--- config.mk ---
export PLATFORM = ihp-sg13g2
export DESIGN_NAME = fifo_push_packer
export DESIGN_NICKNAME = d
export VERILOG_FILES = /design/src/rtl/fifo_push_packer.sv
export SDC_FILE = /design/constraint.sdc
export NUM_CORES = 1
export LEC_CHECK = 0
export CAP_MARGIN = 20
export CORE_ASPECT_RATIO = 0.5
export CORE_MARGIN = 25
export CORE_UTILIZATION = 55
export CTS_CLUSTER_DIAMETER = 50
export DETAILED_ROUTE_END_ITERATION = 6
export DONT_BUFFER_PORTS = 1
export PLACE_DENSITY_LB_ADDON = 0.25
export REMOVE_ABC_BUFFERS = 1
export SYNTH_ARGS = -nofsm -noshare
export SYNTH_HDL_FRONTEND = slang
export SYNTH_SLANG_ARGS = --single-unit
--- constraint.sdc ---
create_clock -name clk -period 3 [get_ports clk]
set_input_delay 0.6 -clock clk [delete_from_list [all_inputs] [get_ports clk]]
set_output_delay 0.6 -clock clk [all_outputs]
set_load 0.05 [all_outputs]
--- src/rtl/fifo_push_packer.sv ---
// Purpose : packs up to 4 source words per cycle into lanes 0..G-1 of 4 downstream FIFO banks, round-robin fair, credit-limited.
// Latency : 1 cycle from acceptance (in_k_valid & in_k_ready) to push_k / push_k_data.
// Backpres: in_k_ready is combinational from valids + state; grants stop once credits_r free entries are used up this cycle.
//
// Ports:
//   clk, rst                 rising-edge clock, asynchronous active-low reset
//   in_k_valid/data/ready    source k offer, payload, accept strobe (k = 0..3)
//   push_k / push_k_data     registered push strobe and payload for downstream lane k
//   pop_ret                  one downstream entry freed; returns a credit next cycle
//   credits_r                registered count of free downstream entries (0..4*N)
//   stall_cnt_r              only with FIFO_PUSH_PACKER_STALL_CNT_EN: saturating count of cycles
//                            in which some source was valid but not accepted
module fifo_push_packer #(
  parameter int W = 32,
  parameter int N = 8
) (
  input  logic                  clk,
  input  logic                  rst,
  input  logic                  in_0_valid,
  input  logic [W-1:0]          in_0_data,
  output logic                  in_0_ready,
  input  logic                  in_1_valid,
  input  logic [W-1:0]          in_1_data,
  output logic                  in_1_ready,
  input  logic                  in_2_valid,
  input  logic [W-1:0]          in_2_data,
  output logic                  in_2_ready,
  input  logic                  in_3_valid,
  input  logic [W-1:0]          in_3_data,
  output logic                  in_3_ready,
  output logic                  push_0,
  output logic [W-1:0]          push_0_data,
  output logic                  push_1,
  output logic [W-1:0]          push_1_data,
  output logic                  push_2,
  output logic [W-1:0]          push_2_data,
  output logic                  push_3,
  output logic [W-1:0]          push_3_data,
  input  logic                  pop_ret,
`ifdef FIFO_PUSH_PACKER_STALL_CNT_EN
  output logic [15:0]           stall_cnt_r,
`endif
  output logic [$clog2(4*N):0]  credits_r
);

  localparam int C  = 4 * N;
  localparam int CW = $clog2(C) + 1;

  logic [3:0]   valid;
  logic [3:0]   ready;
  logic [W-1:0] data [4];

  logic [1:0]   rr_ptr_r;
  logic [1:0]   rr_next;
  logic [1:0]   idx;
  logic [2:0]   avail;
  logic [2:0]   g_cnt;
  logic [3:0]   lane_vld;
  logic [W-1:0] lane_dat [4];

  logic [CW:0]  credit_sum;
  logic         overflow;

  logic [3:0]   push_r;
  logic [W-1:0] push_dat_r [4];

  assign valid   = {in_3_valid, in_2_valid, in_1_valid, in_0_valid};
  assign data[0] = in_0_data;
  assign data[1] = in_1_data;
  assign data[2] = in_2_data;
  assign data[3] = in_3_data;

  assign in_0_ready = ready[0];
  assign in_1_ready = ready[1];
  assign in_2_ready = ready[2];
  assign in_3_ready = ready[3];

  assign push_0      = push_r[0];
  assign push_1      = push_r[1];
  assign push_2      = push_r[2];
  assign push_3      = push_r[3];
  assign push_0_data = push_dat_r[0];
  assign push_1_data = push_dat_r[1];
  assign push_2_data = push_dat_r[2];
  assign push_3_data = push_dat_r[3];

  // Grant scan: walk sources from rr_ptr_r, granting each valid one while
  // credits remain. The running grant count doubles as the lane index, so
  // granted words land contiguously in lanes 0..G-1 and lanes never have holes.
  // rst gates the grants so nothing is accepted while reset is held.
  always_comb begin
    ready    = '0;
    lane_vld = '0;
    g_cnt    = '0;
    rr_next  = rr_ptr_r;
    idx      = '0;
    for (int i = 0; i < 4; i++) lane_dat[i] = '0;
    avail = (credits_r >= CW'(4)) ? 3'd4 : 3'(credits_r);
    for (int i = 0; i < 4; i++) begin
      idx = rr_ptr_r + 2'(i);
      if (rst && valid[idx] && (g_cnt < avail)) begin
        ready[idx]              = 1'b1;
        lane_vld[g_cnt[1:0]]    = 1'b1;
        lane_dat[g_cnt[1:0]]    = data[idx];
        g_cnt                   = g_cnt + 3'd1;
        rr_next                 = idx + 2'd1;
      end
    end
  end

  // Credits are consumed at acceptance; a returned credit lands next cycle.
  assign credit_sum = {1'b0, credits_r} - {{(CW-2){1'b0}}, g_cnt} + {{CW{1'b0}}, pop_ret};
  assign overflow   = credit_sum > (CW+1)'(C);

  always_ff @(posedge clk or negedge rst) begin
    if (!rst) begin
      push_r    <= '0;
      credits_r <= CW'(C);
      rr_ptr_r  <= '0;
    end else begin
      push_r    <= lane_vld;
      credits_r <= overflow ? CW'(C) : credit_sum[CW-1:0];
      rr_ptr_r  <= rr_next;
    end
  end

  // Payload is qualified by push_r, so it needs no reset.
  always_ff @(posedge clk) begin
    for (int i = 0; i < 4; i++) push_dat_r[i] <= lane_dat[i];
  end

`ifdef FIFO_PUSH_PACKER_STALL_CNT_EN
  logic stall;
  assign stall = |(valid & ~ready);

  always_ff @(posedge clk or negedge rst) begin
    if (!rst) begin
      stall_cnt_r <= '0;
    end else if (stall && (stall_cnt_r != 16'hFFFF)) begin
      stall_cnt_r <= stall_cnt_r + 16'd1;
    end
  end
`endif

`ifndef SYNTHESIS
  // A credit return with every downstream entry already free means the
  // downstream popped something it was never pushed.
  credit_overflow_a: assert property (@(posedge clk) disable iff (!rst) !overflow);
`endif

endmodule

--- ihp-sg13g2_excerpts/config.mk ---
# Excerpt of ihp-sg13g2/config.mk
# A value set with ?= is a default, which the design's own settings replace.
export DONT_USE_CELLS += \
sg13g2_lgcp_1 \
sg13g2_sighold \
sg13g2_slgcp_1 \
sg13g2_dfrbp_2
export IO_PLACER_V ?= Metal2
export IO_PLACER_H ?= Metal3
export MIN_ROUTING_LAYER    ?= Metal2
export MAX_ROUTING_LAYER    ?= Metal5
--- ihp-sg13g2_excerpts/tech.lef ---
# Excerpt of ihp-sg13g2/lef/sg13g2_tech.lef
LAYER Metal2
  TYPE ROUTING ;
  DIRECTION VERTICAL ;
  PITCH 0.48 ;
  WIDTH 0.20 ;
END Metal2
LAYER Metal3
  TYPE ROUTING ;
  DIRECTION HORIZONTAL ;
  PITCH 0.42 ;
  WIDTH 0.20 ;
END Metal3
LAYER Metal4
  TYPE ROUTING ;
  DIRECTION VERTICAL ;
  PITCH 0.48 ;
  WIDTH 0.20 ;
END Metal4
LAYER Metal5
  TYPE ROUTING ;
  DIRECTION HORIZONTAL ;
  PITCH 0.42 ;
  WIDTH 0.20 ;
END Metal5
# Excerpt of ihp-sg13g2/lef/sg13g2_stdcell.lef
SITE CoreSite
  CLASS CORE ;
  SIZE 0.48 BY 3.78 ;
END CoreSite
--- ihp-sg13g2_excerpts/setRC.tcl ---
# Excerpt of ihp-sg13g2/setRC.tcl
# Resistance in kohm and capacitance in pF, per um of wire. Final timing uses extracted values instead.
set_layer_rc -layer Metal2 -resistance 2.53519E-03 -capacitance 1.69121E-04
set_layer_rc -layer Metal3 -resistance 1.54329E-03 -capacitance 1.82832E-04
set_layer_rc -layer Metal4 -resistance 6.31424E-04 -capacitance 1.66454E-04
set_layer_rc -layer Metal5 -resistance 6.84051E-04 -capacitance 8.57431E-05
set_wire_rc -signal -resistance 2.07259E-03 -capacitance 1.73072E-04
set_wire_rc -clock -resistance 2.48603E-03 -capacitance 1.44812E-04
--- ihp-sg13g2_excerpts/cells.lib ---
/* Excerpt of the cell library that the flow read, with its values unchanged. Cells: for some kinds
   of gate, the type with the most instances after synthesis (run 1). Some cells of the worst setup
   path after synthesis (run 1) are included. Delay tables are given for some arcs of that path, cut
   to the rows and columns near its slews and loads. Where several tables fit an arc's edges, the
   slowest sets its delay; tables that set no delay on this path are left out. Further tables are
   examples, with their first few index points only. Other cells, attributes and tables are omitted.
   */
/* ihp-sg13g2/lib/sg13g2_stdcell_typ_1p20V_25C.lib */
library (sg13g2_stdcell_typ_1p20V_25C) {
  delay_model : table_lookup;
  capacitive_load_unit (1,pf);
  leakage_power_unit : "1pW";
  time_unit : "1ns";
  voltage_unit : "1V";
  nom_temperature : 25;
  nom_voltage : 1.2;
  operating_conditions (sg13g2_stdcell_typ_1p20V_25C) {
    process : 1;
    temperature : 25;
    voltage : 1.2;
  }
  lu_table_template (TIMING_DELAY_7x7ds1) {
    variable_1 : input_net_transition;
    variable_2 : total_output_net_capacitance;
  }
  power_lut_template (passive_POWER_7x1ds1) {
    variable_1 : input_transition_time;
  }
  cell (sg13g2_a22oi_1) {
    area : 10.8486;
    pin (Y) {
      direction : "output";
      function : "!((A1*A2)+(B1*B2))";
      timing () {
        related_pin : "A2";
        timing_sense : negative_unate;
        timing_type : combinational;
        when : "(A1 * B1)";
        cell_rise (TIMING_DELAY_7x7ds1) {
          index_1 ("0.0186, 0.0966, 0.174");
          index_2 ("0.001, 0.0234, 0.039");
          values ( \
            "0.0613914, 0.19217, 0.281642", \
            "0.0914372, 0.225951, 0.315976", \
            "0.110246, 0.254308, 0.345001" \
          );
        }
      }
    }
    pin (A1) {
      direction : "input";
      capacitance : 0.00310361;
    }
    pin (A2) {
      direction : "input";
      capacitance : 0.00309569;
    }
    pin (B1) {
      direction : "input";
      capacitance : 0.00303787;
    }
    pin (B2) {
      direction : "input";
      capacitance : 0.00301539;
    }
  }
  cell (sg13g2_and2_1) {
    area : 9.072;
    pin (X) {
      direction : "output";
      function : "(A*B)";
      timing () {
        related_pin : "A";
        timing_sense : positive_unate;
        timing_type : combinational;
        cell_rise (TIMING_DELAY_7x7ds1) {
          index_1 ("0.0186, 0.0966");
          index_2 ("0.001, 0.0234");
          values ( \
            "0.0662975, 0.135082", \
            "0.0984872, 0.168245" \
          );
        }
      }
    }
    pin (A) {
      direction : "input";
      capacitance : 0.00254256;
    }
    pin (B) {
      direction : "input";
      capacitance : 0.00253612;
    }
  }
  cell (sg13g2_buf_1) {
    area : 7.2576;
    pin (X) {
      direction : "output";
      function : "A";
      timing () {
        related_pin : "A";
        timing_sense : positive_unate;
        timing_type : combinational;
        cell_rise (TIMING_DELAY_7x7ds1) {
          index_1 ("0.0186, 0.0966, 0.174");
          index_2 ("0.001, 0.0234, 0.039, 0.0648");
          values ( \
            "0.0497009, 0.115315, 0.158891, 0.230819", \
            "0.0829743, 0.149228, 0.192875, 0.26469", \
            "0.103788, 0.170779, 0.214343, 0.286279" \
          );
        }
      }
    }
    pin (A) {
      direction : "input";
      capacitance : 0.00226339;
    }
  }
  cell (sg13g2_dfrbpq_1) {
    area : 48.9888;
    cell_leakage_power : 510.516;
    pin (Q) {
      direction : "output";
      function : "IQ";
    }
    pin (CLK) {
      direction : "input";
      capacitance : 0.00276968;
      internal_power () {
        rise_power (passive_POWER_7x1ds1) {
          index_1 ("0.0186, 0.0966, 0.174");
          values ( \
            "0.0110468, 0.0106605, 0.0106869" \
          );
        }
      }
    }
    pin (D) {
      direction : "input";
      capacitance : 0.00141962;
    }
    pin (RESET_B) {
      direction : "input";
      capacitance : 0.00508666;
    }
    ff (IQ,IQN) {
      clear : "RESET_B'";
      clocked_on : "CLK";
      next_state : "D";
    }
  }
  cell (sg13g2_mux2_1) {
    area : 18.144;
    cell_leakage_power : 246.339;
    pin (X) {
      direction : "output";
      function : "(!S*A0)+(S*A1)";
    }
    pin (A0) {
      direction : "input";
      capacitance : 0.00278055;
    }
    pin (A1) {
      direction : "input";
      capacitance : 0.00288461;
    }
    pin (S) {
      direction : "input";
      capacitance : 0.00505031;
    }
  }
  cell (sg13g2_mux4_1) {
    area : 38.1024;
    pin (X) {
      direction : "output";
      function : "(A0*(!S0*!S1))+(A1*(S0*!S1))+(A2*(!S0*S1))+(A3*(S0*S1))";
      timing () {
        related_pin : "A3";
        timing_sense : positive_unate;
        timing_type : combinational;
        cell_rise (TIMING_DELAY_7x7ds1) {
          index_1 ("0.0186, 0.0966, 0.174");
          index_2 ("0.0234, 0.039, 0.0648");
          values ( \
            "0.21883, 0.26393, 0.336231", \
            "0.254582, 0.299593, 0.372028", \
            "0.284116, 0.329362, 0.40186" \
          );
        }
      }
    }
    pin (A0) {
      direction : "input";
      capacitance : 0.0027824;
    }
    pin (A1) {
      direction : "input";
      capacitance : 0.00275974;
    }
    pin (A2) {
      direction : "input";
      capacitance : 0.00278105;
    }
    pin (A3) {
      direction : "input";
      capacitance : 0.00284281;
    }
    pin (S0) {
      direction : "input";
      capacitance : 0.00824878;
    }
    pin (S1) {
      direction : "input";
      capacitance : 0.00501805;
    }
  }
  cell (sg13g2_nand2_1) {
    area : 7.2576;
    cell_leakage_power : 81.2456;
    pin (Y) {
      direction : "output";
      function : "!(A*B)";
    }
    pin (A) {
      direction : "input";
      capacitance : 0.00288593;
    }
    pin (B) {
      direction : "input";
      capacitance : 0.00297812;
    }
  }
  cell (sg13g2_nor2_1) {
    area : 7.2576;
    cell_leakage_power : 82.9235;
    pin (Y) {
      direction : "output";
      function : "!(A+B)";
    }
    pin (A) {
      direction : "input";
      capacitance : 0.00304068;
    }
    pin (B) {
      direction : "input";
      capacitance : 0.00291906;
    }
  }
  cell (sg13g2_o21ai_1) {
    area : 9.072;
    cell_leakage_power : 126.64;
    pin (Y) {
      direction : "output";
      function : "!((A1+A2)*B1)";
    }
    pin (A1) {
      direction : "input";
      capacitance : 0.00337155;
    }
    pin (A2) {
      direction : "input";
      capacitance : 0.0033406;
    }
    pin (B1) {
      direction : "input";
      capacitance : 0.00320963;
    }
  }
}
# ---- Yosys cells after proc, flatten, opt, wreduce, memory -nomap -nowiden
# Memory sizes are Yosys's and may differ from the RTL's.
# Index checks and enable logic that the tools add are counted.
dict set report op_classes {
  order_cmp 30
  addsub 11
  bitwise 13
  reduce_logical 19
  mux 65
}
# cell n
set op_table {}
lappend op_table {{$bwmux W128} 3}
lappend op_table {{$mux W128} 3}
lappend op_table {{$mux W32} 12}
lappend op_table {{$bmux W32 S2} 4}
lappend op_table {{$demux W32 S2} 3}
lappend op_table {{$mux W4} 7}
lappend op_table {{$ge A3 B3 Y1 const B} 7}
lappend op_table {{$lt A2 B3 Y1 const B} 7}
lappend op_table {{$not A2 Y3} 7}
lappend op_table {{$or A4 B4 Y4} 5}
lappend op_table {{$logic_and A1 B1 Y1} 18}
lappend op_table {{$demux W1 S2} 7}
lappend op_table {{$ge A2 B1 Y1 const B} 7}
lappend op_table {{$mux W1} 13}
lappend op_table {{$mux W3} 4}
lappend op_table {{$add A3 B1 Y3 const B} 3}
lappend op_table {{$lt A3 B1 Y1 const B} 3}
lappend op_table {{$lt A3 B3 Y1} 3}
lappend op_table {{$add A2 B1 Y2 const B} 4}
lappend op_table {{$bmux W1 S2} 4}
lappend op_table {{$mux W2} 4}
lappend op_table {{$add A7 B1 Y7} 1}
lappend op_table {{$gt A7 B6 Y1 const B} 1}
lappend op_table {{$sub A6 B3 Y7} 1}
lappend op_table {{6 further kinds} 7}
dict set report totals {
  mem_bits_rw 128
  word_cells 142
  out_inout_bits 142
  register_bits 12
  mem_count 1
  inputBits 135
}
# name words width rd rd_ports_with_merged_regs write_ports line_no
set mem_list {}
lappend mem_list {push_dat_r 4 32 4 0 4 65} ;# logic [W-1:0] push_dat_r [4];

# ---- Depth between registers and ports, before layout
# Gate-level depths: netlist (run 1).
dict set report logic_depth {
  depth_word 18
  ltp_mapped 17
  mapped_depth_nobuf 13
}

# ---- Worst setup path after synthesis (run 1)
# OpenSTA, ideal clock, no wires.
dict set report synth_timing {
  kind {input -> output}
  startpoint {input in_3_valid}
  endpoint {output in_0_ready}
  stages 11
  n_path_buf 5
  setup_slack_ps 249
  arrival_time_ps 2151
  required_time_ps 2400
  cell_sequence {buf_4 -> and2_1 -> a22oi_1 -> a21o_1 -> and3_1 -> buf_1 -> and2_1 -> buf_1 -> buf_1 -> buf_1 -> mux4_1}
}
dict set report synth_via {
  elab_chain_len 14
  word_cells_on_any_way 31
  cone_classes {2 x add/sub; 3 x order compare; 15 x mux; 3 x bitwise; 8 x reduce/logical}
}
# element line_no
set synth_lines {}
lappend synth_lines {{from (decl)} 28} ;# input logic in_3_valid,
lappend synth_lines {{$bmux W1 S2} 101} ;# if (rst && valid[idx] && (g_cnt < avail)) begin
lappend synth_lines {{$mux W1 (not written as such)} 101}
lappend synth_lines {{$logic_and A1 B1 Y1 (2 in a row)} 101}
lappend synth_lines {{$mux W1} 101}
lappend synth_lines {{$lt A3 B3 Y1} 101}
lappend synth_lines {{$logic_and A1 B1 Y1} 101}
lappend synth_lines {{$mux W3} 101}
lappend synth_lines {{$lt A3 B3 Y1} 101}
lappend synth_lines {{$logic_and A1 B1 Y1} 101}
lappend synth_lines {{$mux W3} 101}
lappend synth_lines {{$lt A3 B3 Y1} 101}
lappend synth_lines {{$logic_and A1 B1 Y1} 101}
lappend synth_lines {{$mux W4 (*)} 101}
lappend synth_lines {{to (decl)} 21} ;# output logic in_0_ready,
# Every way passes the cells marked *; elsewhere a longest branch is shown, timed or not. The select of a mux whose other input is x is not followed.

# ---- Final worst setup path (run 1)
dict set report layout_timing {
  startpoint {register rr_ptr_r[0]}
  endpoint {output in_1_ready}
}
dict set report layout_via {
  elab_chain_len 14
  word_cells_on_any_way 54
  cone_classes {5 x add/sub; 11 x order compare; 23 x mux; 3 x bitwise; 12 x reduce/logical}
}
# element line_no
set layout_lines {}
lappend layout_lines {{from (decl)} 53} ;# logic [1:0] rr_ptr_r;
lappend layout_lines {{from (signal assigned)} 123} ;# rr_ptr_r <= rr_next;
lappend layout_lines {{$bmux W1 S2} 101}
lappend layout_lines {{$mux W1 (not written as such)} 101}
lappend layout_lines {{$logic_and A1 B1 Y1 (2 in a row)} 101}
lappend layout_lines {{$mux W1} 101}
lappend layout_lines {{$lt A3 B3 Y1} 101}
lappend layout_lines {{$logic_and A1 B1 Y1} 101}
lappend layout_lines {{$mux W3} 101}
lappend layout_lines {{$lt A3 B3 Y1} 101}
lappend layout_lines {{$logic_and A1 B1 Y1} 101}
lappend layout_lines {{$mux W3} 101}
lappend layout_lines {{$lt A3 B3 Y1} 101}
lappend layout_lines {{$logic_and A1 B1 Y1} 101}
lappend layout_lines {{$mux W4 (*)} 101}
lappend layout_lines {{to (decl)} 24} ;# output logic in_1_ready,
# Marked as above.

# ---- Use of the excerpt's cells after synthesis (run 1)
# cell_type n area_um2
set synth_cell_usage {}
lappend synth_cell_usage {mux2_1 196 3556.2}
lappend synth_cell_usage {dfrbpq_1 140 6858.4}
lappend synth_cell_usage {nand2_1 138 1001.5}
lappend synth_cell_usage {o21ai_1 107 970.7}
lappend synth_cell_usage {nor2_1 101 733.0}
lappend synth_cell_usage {buf_1 99 718.5}
lappend synth_cell_usage {and2_1 61 553.4}
lappend synth_cell_usage {a22oi_1 34 368.9}
lappend synth_cell_usage {mux4_1 3 114.3}
lappend synth_cell_usage {{types not in the excerpt (30)} 347 3717.7}
lappend synth_cell_usage {total 1226 18592.7}

# ---- Worst setup path after synthesis (run 1), arc by arc
# OpenSTA, ideal clock, no wires.
dict set report synth_path_start {
  kind {input -> output}
  input_arrival_ns 0.6000
}
# cell_type arc edge_in_out input_slew_ns fanout load_pF cell_delay_ns out_arrival_ns
set synth_path_arcs {}
lappend synth_path_arcs {buf_4 A->X fall->fall 0.0000 9 0.0245 0.0698 0.6698}
lappend synth_path_arcs {and2_1 B->X fall->fall 0.0329 3 0.0084 0.0869 0.7566}
lappend synth_path_arcs {a22oi_1 A2->Y fall->rise 0.0372 4 0.0121 0.1339 0.8905}
lappend synth_path_arcs {a21o_1 A2->X rise->rise 0.1407 2 0.0057 0.1468 1.0373}
lappend synth_path_arcs {and3_1 C->X rise->rise 0.0406 1 0.0023 0.1155 1.1528}
lappend synth_path_arcs {buf_1 A->X rise->rise 0.0303 4 0.0113 0.0849 1.2377}
lappend synth_path_arcs {and2_1 A->X rise->rise 0.0559 1 0.0023 0.0857 1.3234}
lappend synth_path_arcs {buf_1 A->X rise->rise 0.0250 10 0.0284 0.1320 1.4554}
lappend synth_path_arcs {buf_1 A->X rise->rise 0.1237 10 0.0288 0.1719 1.6273}
lappend synth_path_arcs {buf_1 A->X rise->rise 0.1260 10 0.0309 0.1784 1.8057}
lappend synth_path_arcs {mux4_1 A3->X rise->rise 0.1344 1 0.0500 0.3450 2.1507}
dict set report synth_path_end {
  arrival_time_ns 2.1507
  required_time_ns 2.4000
  setup_slack_ns 0.2493
}

==> results by group, run 1 <==
Pwr
  – Power Density: 547 nW/µm²
  – LEAKAGE: 0.894 µW
  – Max VDD drop: 16.0 mV
  – Final Power: between 10,000 and 15,000 µW

Setup path
  – Max stage delay cell, worst path: dfrbpq_1
  – CP endpoint kind: output pin
  – Required @ worst endpoint: 2400 ps
  – WP data arrival: ~2200 ps
  – Crit path launch type: flip-flop
  – Cell family with most CP delay: buffers and inverters
  – Critical path class: flip-flop to output pin
  – Crit-path cells: buf_1 -> buf_1 -> nor2_1 -> a22oi_1 -> nand3_1 -> buf_2 -> or2_1 -> a221oi_1 -> buf_2 -> nor2_2 -> mux4_1 -> buf_8
  – Crit path buf inv count: 5
  – Worst Path Max Fanout: 6
  – Crit path largest cell delay: 240 ps

Timing
  – Clk_skew: 9.71 ps
  – Fmax: between 300 and 400 MHz
  – Crit share post-route: 0.943
  – Final hold vios: 0
  – Fin. max-slew vios: 0
  – Finish-stage setup viols: 0
  – RSZ-0062 raised after global routing: no
  – Crit path time final: 2830 ps
  – Max-Slew Margin vs Limit: 0.807
  – Max-fanout violation count: 1
  – Slew @ Worst Pin: 483 ps
  – Hold slack: 326 ps

Min path
  – Hold crit path type: primary input to asynchronous set/reset pin

Logic synthesis
  – Synth top area cells: dfrbpq_1 (37%), mux2_1 (19%), nand2_1 (5.4%), o21ai_1 (5.2%), nor2_1 (3.9%)
  – Yosys warns: 1
  – Synth Cell Area: 18,600 µm²
  – Top_reg_cell synth: dfrbpq_1
  – Post-Syn Instances: 1,226
  – Synth Area per Inst: 15.2 µm²
  – Flop and latch count out of synthesis: 140
  – Most common cell in the synthesized netlist: mux2_1
  – Post-synth top cells: mux2_1 (196), dfrbpq_1 (140), nand2_1 (138)
  – Seq/Total Area, Yosys: 0.369
  – Area fraction of the dominant cell type after synthesis: 0.369
  – Post-synth top area cell: dfrbpq_1
  – Library cells used by synthesis: 39

Floorplanning
  – Initial core utilization: 0.558
  – Die area: around 56,000 µm²
  – Die H: roughly 180 µm
  – Tapcell count: 0
  – Ports: between 200 and 300
  – DIE WIDTH: 310 µm
  – Floorplan Core Area: 33,300 µm²
  – Row cnt: 34

Clock tree
  – Clock sinks: 140
  – CTS Buf Count: 49
  – Clock-pin slew on the worst setup and hold paths: 30 ps
  – Clock latency on the worst-skew pair: 370 ps
  – CTS Buffer Depth: 3
  – H-tree levels: 5
  – Clock root buffer: buf_8
  – # hold bufs at CTS: 0
  – CTS tree: done

Global route
  – Gr ovfl total: 0
  – Gr usage total: 0.110
  – Initial antenna violation count: 0
  – Number of global-route vias before repair: 9,199
  – Largest net degree at the start of global routing: 23
  – First-pass GRT wire length: 71.3 mm

Route
  – Drt initial violations: ~900
  – Vias per cell: 6.77
  – First-pass iteration count of the detailed router: 5
  – Metal4 wire length: 3.93 mm
  – Detail Route Antenna Nets: 0
  – Metal2 wire length: 26.9 mm
  – Final wirelength: 48.1 mm
  – Drt drc: 0
  – Metal3 WL: 17.3 mm
  – DR WL/cell: 33.6 µm
  – Routed vias: approximately 9,700
  – Top sig layer: Metal5

Cells and area
  – Area Overhead vs Synth: 13.3%
  – Final Core Density: 0.632
  – Share of cells above drive strength 1: 0.0488
  – Fill cells: between 1,500 and 2,000
  – Ant diodes: 0
  – Fin nets: 1,558
  – Area of the multi-input gates: roughly 10,000 µm²
  – Register area: 6860 µm²

Placed design
  – Port bufs: 0
  – GPL Wtd Cong: between 0.5 and 0.6
  – DPL Wire Length: 39.4 mm

Outcome
  – Status: finished, violations left
  – Failing checks: max-fanout violations

Run
  – MaxCap Viol Count: 0
## layout by cell type (no fill, tap or decap), types with 5 or more instances in the layout
| master | synthesis | layout |
|---|---|---|
| nor3_1 | 9 | 9 |
| o21ai_1 | 107 | 107 |
| mux2_1 | 196 | 196 |
| nand4_1 | 5 | 5 |
| nand2_1 | 138 | 138 |
| nand2b_1 | 17 | 17 |
| and2_1 | 61 | 61 |
| tiehi | 1 | 128 |
| or2_1 | 7 | 7 |
| a22oi_1 | 34 | 34 |
| xnor2_1 | 10 | 10 |
| nor2_1 | 101 | 100 |
| a21o_1 | 30 | 30 |
| buf_16 | 4 | 16 |
| a221oi_1 | 47 | 47 |
| buf_8 | 0 | 37 |
| buf_1 | 99 | 134 |
| nor2b_1 | 28 | 28 |
| dfrbpq_1 | 140 | 140 |
| a21oi_1 | 73 | 73 |
| nand3_1 | 25 | 25 |
| inv_1 | 44 | 56 |
## cell type report
| type | instances | share of cell area |
|---|---|---|
| clock inverter | 12 | 0.00310 |
| timing repair buffer | 141 | 0.0519 |
| inverter | 45 | 0.0119 |
| clock buffer | 49 | 0.0714 |
| tie | 128 | 0.0441 |
| multi-input combinational | 918 | 0.492 |
| sequential | 140 | 0.326 |
## worst register-to-register path, delay by kind of cell, from the launching register on
family,cells,stage delay (ps)
AO/OA/AOI/OAI,6,950
flip-flops,1,240
AND/OR/NAND/NOR,5,720
buffers and inverters,3,570
## flip-flops by register name (all words and copies together) (netlist names)
register    cells
credits_r       6
push_dat_r    128
push_r          4
rr_ptr_r        2
## final timing paths
kind                            slack (ps)  cells after the start          from      endpoint
worst max-delay path                   170                     12   rr_ptr_r[0]    in_1_ready
worst min-delay path                   330                      0           rst  credits_r[2]
worst max register to register         390                     14   rr_ptr_r[0]  credits_r[4]
worst min register to register         370                      2  credits_r[5]  credits_r[5]
max in group asynchronous             2640                      0           rst   rr_ptr_r[1]
min in group clk                       370                      2  credits_r[5]  credits_r[5]
## where the power goes
group	internal [µW]	total (µW)	switching [µW]
Combinational	2020	4690	2670
Sequential	3380	4530	1140
Clock	1590	2300	711
Total	7000	11500	4530
## kinds of logic (layout without fill, tap and decap cells)
logic type | Yosys count | count (layout) | share of synthesized area
AO/OA/AOI/OAI | 294 | 294 | 0.167
XOR/XNOR | 11 | 11 | 0.00859
multiplexers | 199 | 199 | 0.197
AND/OR/NAND/NOR | 414 | 414 | 0.184
other | 1 | 128 | 0.000390
buffers and inverters | 167 | 247 | 0.0738
flip-flops | 140 | 140 | 0.369
## timing repair
action,in CTS,in global routing
setup buffers,0,4
endpoints found under the hold margin,0,0
resized for setup,0,1
endpoints found under the setup margin,0,4
## stage by stage
stage               TNS [ps]  cells  area (µm²)  worst slack [ps]
global placement           0   1368       19500               414
floorplan            -292720   1231       18400             -3100
global route               0   1433       21100              17.9
CTS                        0   1429       21000              5.90
detailed placement         0   1368       19500               315
finish                     0   1433       21100               172
## layer usage
metal | GRT usage | vias to the layer above
Metal5 | 0 | -
Metal1 | - | 4653
Metal2 | 0.305 | 4493
Metal4 | 0.00991 | 14
Metal3 | 0.142 | 541
(Power assumes the default switching activity.)
==> run 2, diff against run 1 <==
==> constraint.sdc (replaced) <==
create_clock -name clk -period 2.6 [get_ports clk]
set_input_delay 0.52 -clock clk [delete_from_list [all_inputs] [get_ports clk]]
set_output_delay 0.52 -clock clk [all_outputs]
set_load 0.05 [all_outputs]
==> run 2 against run 1 <==
Effect of this change: the run still ends with max-fanout violations unresolved; register-to-register slack lost 210 ps; via count grew 1.2%; wire length shrank 0.21%; clock skew shrank 1.7 ps; sequential cell count is the same; clock power grew 16%.
==> results by group, run 2 (synthesized netlist as in run 1, its figures left out) <==
Outcome
  – Status: finished, violations left
  – Failing checks: max-fanout violations

Route
  – First-pass iteration count of the detailed router: 5
  – Vias per cell: 6.76
  – DR WL/cell: between 30 and 40 µm
  – Drt drc: 0
  – Detail Route Antenna Nets: 0
  – Drt initial violations: 884
  – Final wirelength: 48.0 mm
  – Routed vias: around 10,000

Placed design
  – Port bufs: 0
  – Placed Area: 19,500 µm²
  – Post-Place Setup Slack: 97.8 ps
  – GPL Wtd Cong: 0.523
  – DPL Wire Length: 39.1 mm

Floorplanning
  – Tapcell count: 0
  – Die H: 180 µm
  – Die area: 55,800 µm²
  – Ports: 277
  – Floorplan Core Area: 33,300 µm²
  – Initial core utilization: 0.558
  – DIE WIDTH: around 310 µm
  – Row cnt: 34

Timing
  – Crit path time final: 2560 ps
  – Max-fanout violation count: 1
  – Slew @ Worst Pin: between 400 and 500 ps
  – Fmax: between 300 and 400 MHz
  – Setup TNS: 0 ps
  – Max-Slew Margin vs Limit: 0.803
  – Hold slack: 249 ps
  – Final hold vios: 0
  – Fin. max-slew vios: 0
  – Clk_skew: 8.05 ps
  – RSZ-0062 raised after global routing: yes
  – Crit share post-route: 0.983
  – Final setup margin: 45.0 ps
  – Finish-stage setup viols: 0

Cells and area
  – Commonest non-fill, non-tap cell in the layout: mux2_1
  – Most frequent cells in the layout: mux2_1 (196), buf_1 (143), nand2_1 (138), dfrbpq_1 (138), tiehi (128)
  – Ant diodes: 0
  – Share of cells above drive strength 1: 0.0579
  – Max reg flops: 128
  – Largest registers: push_dat_r x128, credits_r x6, push_r x4
  – Post-layout instance area: 21,200 µm²
  – Fin nets: 1,576
  – Top reg by flops: push_dat_r
  – Area Overhead vs Synth: 14.2%

Pwr
  – Max VDD drop: 10.1 mV
  – Power Density: 630 nW/µm²
  – Final Power: about 13,000 µW
  – LEAKAGE: 0.881 µW

Setup path
  – Required @ worst endpoint: 2080 ps
  – CP endpoint kind: output pin
  – WP data arrival: 2040 ps
  – Critical path class: flip-flop to output pin
  – Worst Path Max Fanout: 8
  – Crit path launch type: flip-flop

Global route
  – Initial antenna violation count: 0
  – Gr ovfl total: 0
  – Gr usage total: 0.108
  – Largest net degree at the start of global routing: 23
  – Number of global-route vias before repair: 9,113
  – First-pass GRT wire length: 70.5 mm

Clock tree
  – Clock sinks: 140
  – CTS tree: done
  – # hold bufs at CTS: 0
  – Clock root buffer: buf_8
  – Clock-pin slew on the worst setup and hold paths: 30 ps
  – CTS Buf Count: 49
  – Clock latency on the worst-skew pair: 370 ps
  – H-tree levels: 5
  – CTS Buffer Depth: 3

Min path
  – Hold crit path type: primary input to asynchronous set/reset pin

Run
  – MaxCap Viol Count: 0
run 2: cell count changes in the layout (fill, tap and decap cells not counted), sizes merged:
cell / delta
buf: +18
run 2: area by class of cell:
cell class | count | area [µm²]
clock buffer | 49 | 1500
clock inverter | 12 | 65.3
fill | 1712 | 12100
inverter | 45 | 250
multi-input combinational | 918 | 10400
sequential | 140 | 6860
tie | 128 | 929
timing repair buffer | 159 | 1250
run 2: per-stage QoR:
| step | instances | util |
|---|---|---|
| floorplan | 1231 | - |
| finish | 1451 | 0.638 |
| CTS | 1437 | 0.634 |
| detailed placement | 1376 | 0.586 |
| global route | 1451 | 0.638 |
| global placement | 1376 | 0.586 |
run 2: path summary, 6_finish.rpt:
path | slack, ps | startpoint | endpoint | cells past startpoint
setup / recovery | 40 | rr_ptr_r[0] | in_3_ready | 11
hold / removal | 250 | rst | push_r[0] | 0
setup reg to reg | 180 | rr_ptr_r[1] | credits_r[4] | 13
hold reg to reg | 370 | credits_r[5] | credits_r[5] | 2
max in group asynchronous | 2320 | rst | push_r[3] | 0
min in group clk | 350 | pop_ret | credits_r[0] | 3
run 2: power by group:
group / switching (µW) / internal [µW]
Combinational: 3120 / 2380
Sequential: 1290 / 3910
Clock: 837 / 1840
Total: 5250 / 8130
run 2: timing repair:
item	CTS	global route
resized for setup	6	7
pin swaps	0	10
setup buffers	0	14
endpoints found under the setup margin	4	7
run 2: critical path, stage by stage, from the launching register on:
cell and delay (ps):
dfrbpq_2 230, buf_4 110, nor2b_2 100, a22oi_1 200, nand3_1 150, or2_1 140, a221oi_1 210, buf_2 150
nor2_2 50, o21ai_1 90, o21ai_1 110, buf_8 120
run 2: metal layers:
layer	track usage	part of all wire	vias up	routed length [µm]
Metal1	-	-	4689	-
Metal2	0.304	0.57	4596	27600
Metal3	0.143	0.36	516	17400
Metal4	0.00348	0.062	12	2970
Metal5	0	0.0011	-	51
==> run 3, diff against run 2 <==
--- a/config.mk
+++ b/config.mk
@@ -13,6 +13,7 @@
 export DETAILED_ROUTE_END_ITERATION = 6
 export DONT_BUFFER_PORTS = 1
 export PLACE_DENSITY_LB_ADDON = 0.25
+export RECOVER_POWER = 50
 export REMOVE_ABC_BUFFERS = 1
 export SYNTH_ARGS = -nofsm -noshare
 export SYNTH_HDL_FRONTEND = slang
==> constraint.sdc (replaced) <==
create_clock -name clk -period 2.6 [get_ports clk]
set_input_delay 0.78 -clock clk [delete_from_list [all_inputs] [get_ports clk]]
set_output_delay 0.78 -clock clk [all_outputs]
set_load 0.05 [all_outputs]
==> run 3 against run 2 <==
Effect of this change: the run ends with max-fanout violations, negative setup slack unresolved; final area rose by 2.5%; sequential power hardly changed; core utilization rose by 1.6 points; power rose by 1.7%; global-route usage is 0.38 points higher; worst hold slack gained 110 ps; combinational power increased by 4.5%; critical path type is now primary input to output pin; largest power group unchanged.
==> results by group, run 3 (synthesized netlist as in run 1, its figures left out) <==
Outcome
  – Status: finished, violations left
  – Failing checks: max-fanout violations, negative setup slack

Global route
  – Gr usage total: 0.112
  – Largest net degree at the start of global routing: 23
  – First-pass GRT wire length: 72.9 mm
  – Number of global-route vias before repair: 9,540
  – Gr ovfl total: 0
  – Initial antenna violation count: 0

Cells and area
  – Ant diodes: 0
  – Post-layout instance area: about 22,000 µm²
  – Most frequent cells in the layout: mux2_1 (196), buf_1 (188), nand2_1 (138), dfrbpq_1 (138), tiehi (128)
  – Largest registers: push_dat_r x128, credits_r x6, push_r x4
  – Share of cells above drive strength 1: 0.0695
  – Area Overhead vs Synth: 17.1%
  – Fin nets: 1,635
  – Top reg by flops: push_dat_r
  – Max reg flops: 128
  – Commonest non-fill, non-tap cell in the layout: mux2_1

Timing
  – Final setup margin: -89.6 ps
  – Fin. max-slew vios: 0
  – RSZ-0062 raised after global routing: yes
  – Max-Slew Margin vs Limit: 0.857
  – Crit share post-route: 1.03
  – Slew @ Worst Pin: between 300 and 400 ps
  – Crit path time final: 2690 ps
  – Final hold vios: 0
  – Finish-stage setup viols: 4
  – Max-fanout violation count: 1
  – Clk_skew: 6.64 ps
  – Fmax: 372 MHz

Setup path
  – Worst Path Max Fanout: 11
  – Crit path launch type: primary input
  – CP endpoint kind: output pin
  – Critical path class: primary input to output pin
  – Required @ worst endpoint: 1820 ps
  – WP data arrival: 1910 ps

Route
  – Routed vias: 10,000
  – Drt initial violations: 763
  – Drt drc: 0
  – First-pass iteration count of the detailed router: 5
  – Vias per cell: 6.65
  – DR WL/cell: 32.5 µm
  – Final wirelength: 49.1 mm
  – Detail Route Antenna Nets: 0

Pwr
  – Max VDD drop: 7.84 mV
  – Power Density: 625 nW/µm²
  – LEAKAGE: 0.856 µW

Clock tree
  – Clock-pin slew on the worst setup and hold paths: 30 ps
  – CTS Buffer Depth: 3
  – Clock sinks: 140
  – CTS Buf Count: 49
  – Clock root buffer: buf_8
  – CTS tree: done
  – H-tree levels: 5
  – Clock latency on the worst-skew pair: roughly 370 ps
  – # hold bufs at CTS: 0

Floorplanning
  – Tapcell count: 0
  – Row cnt: 34
  – Ports: 277
  – DIE WIDTH: 310 µm
  – Die H: 180 µm
  – Floorplan Core Area: between 30,000 and 40,000 µm²
  – Die area: 55,800 µm²
  – Initial core utilization: 0.558

Placed design
  – Port bufs: 0
  – GPL Wtd Cong: approximately 0.53
  – DPL Wire Length: between 30 and 40 mm
  – Post-Place Setup Slack: -192 ps
  – Placed Area: 19,900 µm²

Min path
  – Hold crit path type: flip-flop to flip-flop

Run
  – MaxCap Viol Count: 0
## run 3: layout make-up
cell class,count,area [µm²]
multi-input combinational,918,10400
inverter,45,250
sequential,140,6860
timing repair buffer,218,1760
fill,1684,11500
clock inverter,12,65.3
clock buffer,49,1500
tie,128,929
## run 3: per-stage QoR
stage | power (µW) | instances | TNS, ps | util | hold WS [ps]
after global routing | 14300 | 1510 | -882 | 0.654 | 392
after detailed placement | 10800 | 1423 | -4120 | 0.598 | 362
after floorplan | 9790 | 1231 | -351040 | - | 323
after CTS | 13500 | 1499 | -152 | 0.649 | 371
final | 13600 | 1510 | -310 | 0.654 | 363
after global placement | 10600 | 1423 | -553 | 0.598 | 354
## run 3: per-layer routing
metal	vias up	wire (µm)	global-route usage
Metal5	-	12	0
Metal4	2	4260	0.0139
Metal3	584	17800	0.145
Metal2	4648	27000	0.307
Metal1	4814	-	-
## run 3: path summary, 6_finish.rpt
path                       depth (start not counted)            to  slack (ps)          from
setup / recovery                                  10    in_3_ready         -90    in_0_valid
hold / removal                                     2  credits_r[5]         360  credits_r[5]
setup reg to reg                                  23  credits_r[5]         110   rr_ptr_r[0]
hold reg to reg                                    2  credits_r[5]         360  credits_r[5]
max in group asynchronous                          0     push_r[3]        2060           rst
min in group asynchronous                          0  credits_r[2]         510           rst
## run 3: critical path: stages
cell and delay, ps:
mux4_1 160, and2_1 100, nand3_1 90, o21ai_1 140
a221oi_1 90, buf_2 120, nor2_2 80, o21ai_1 70
o21ai_1 140, buf_8 130
## run 3: what timing repair did
item,CTS,global route
gates resized for setup,7,16
setup endpoints to repair,4,30
setup buffers,15,15
endpoints found under the hold margin,0,0
cloned,0,0
pin swaps,10,17
## run 3: power breakdown
| group | total (µW) | internal (µW) | switching (µW) |
|---|---|---|---|
| combinational | 5760 | 2550 | 3210 |
| clock | 2650 | 1840 | 809 |
| sequential | 5200 | 3910 | 1290 |
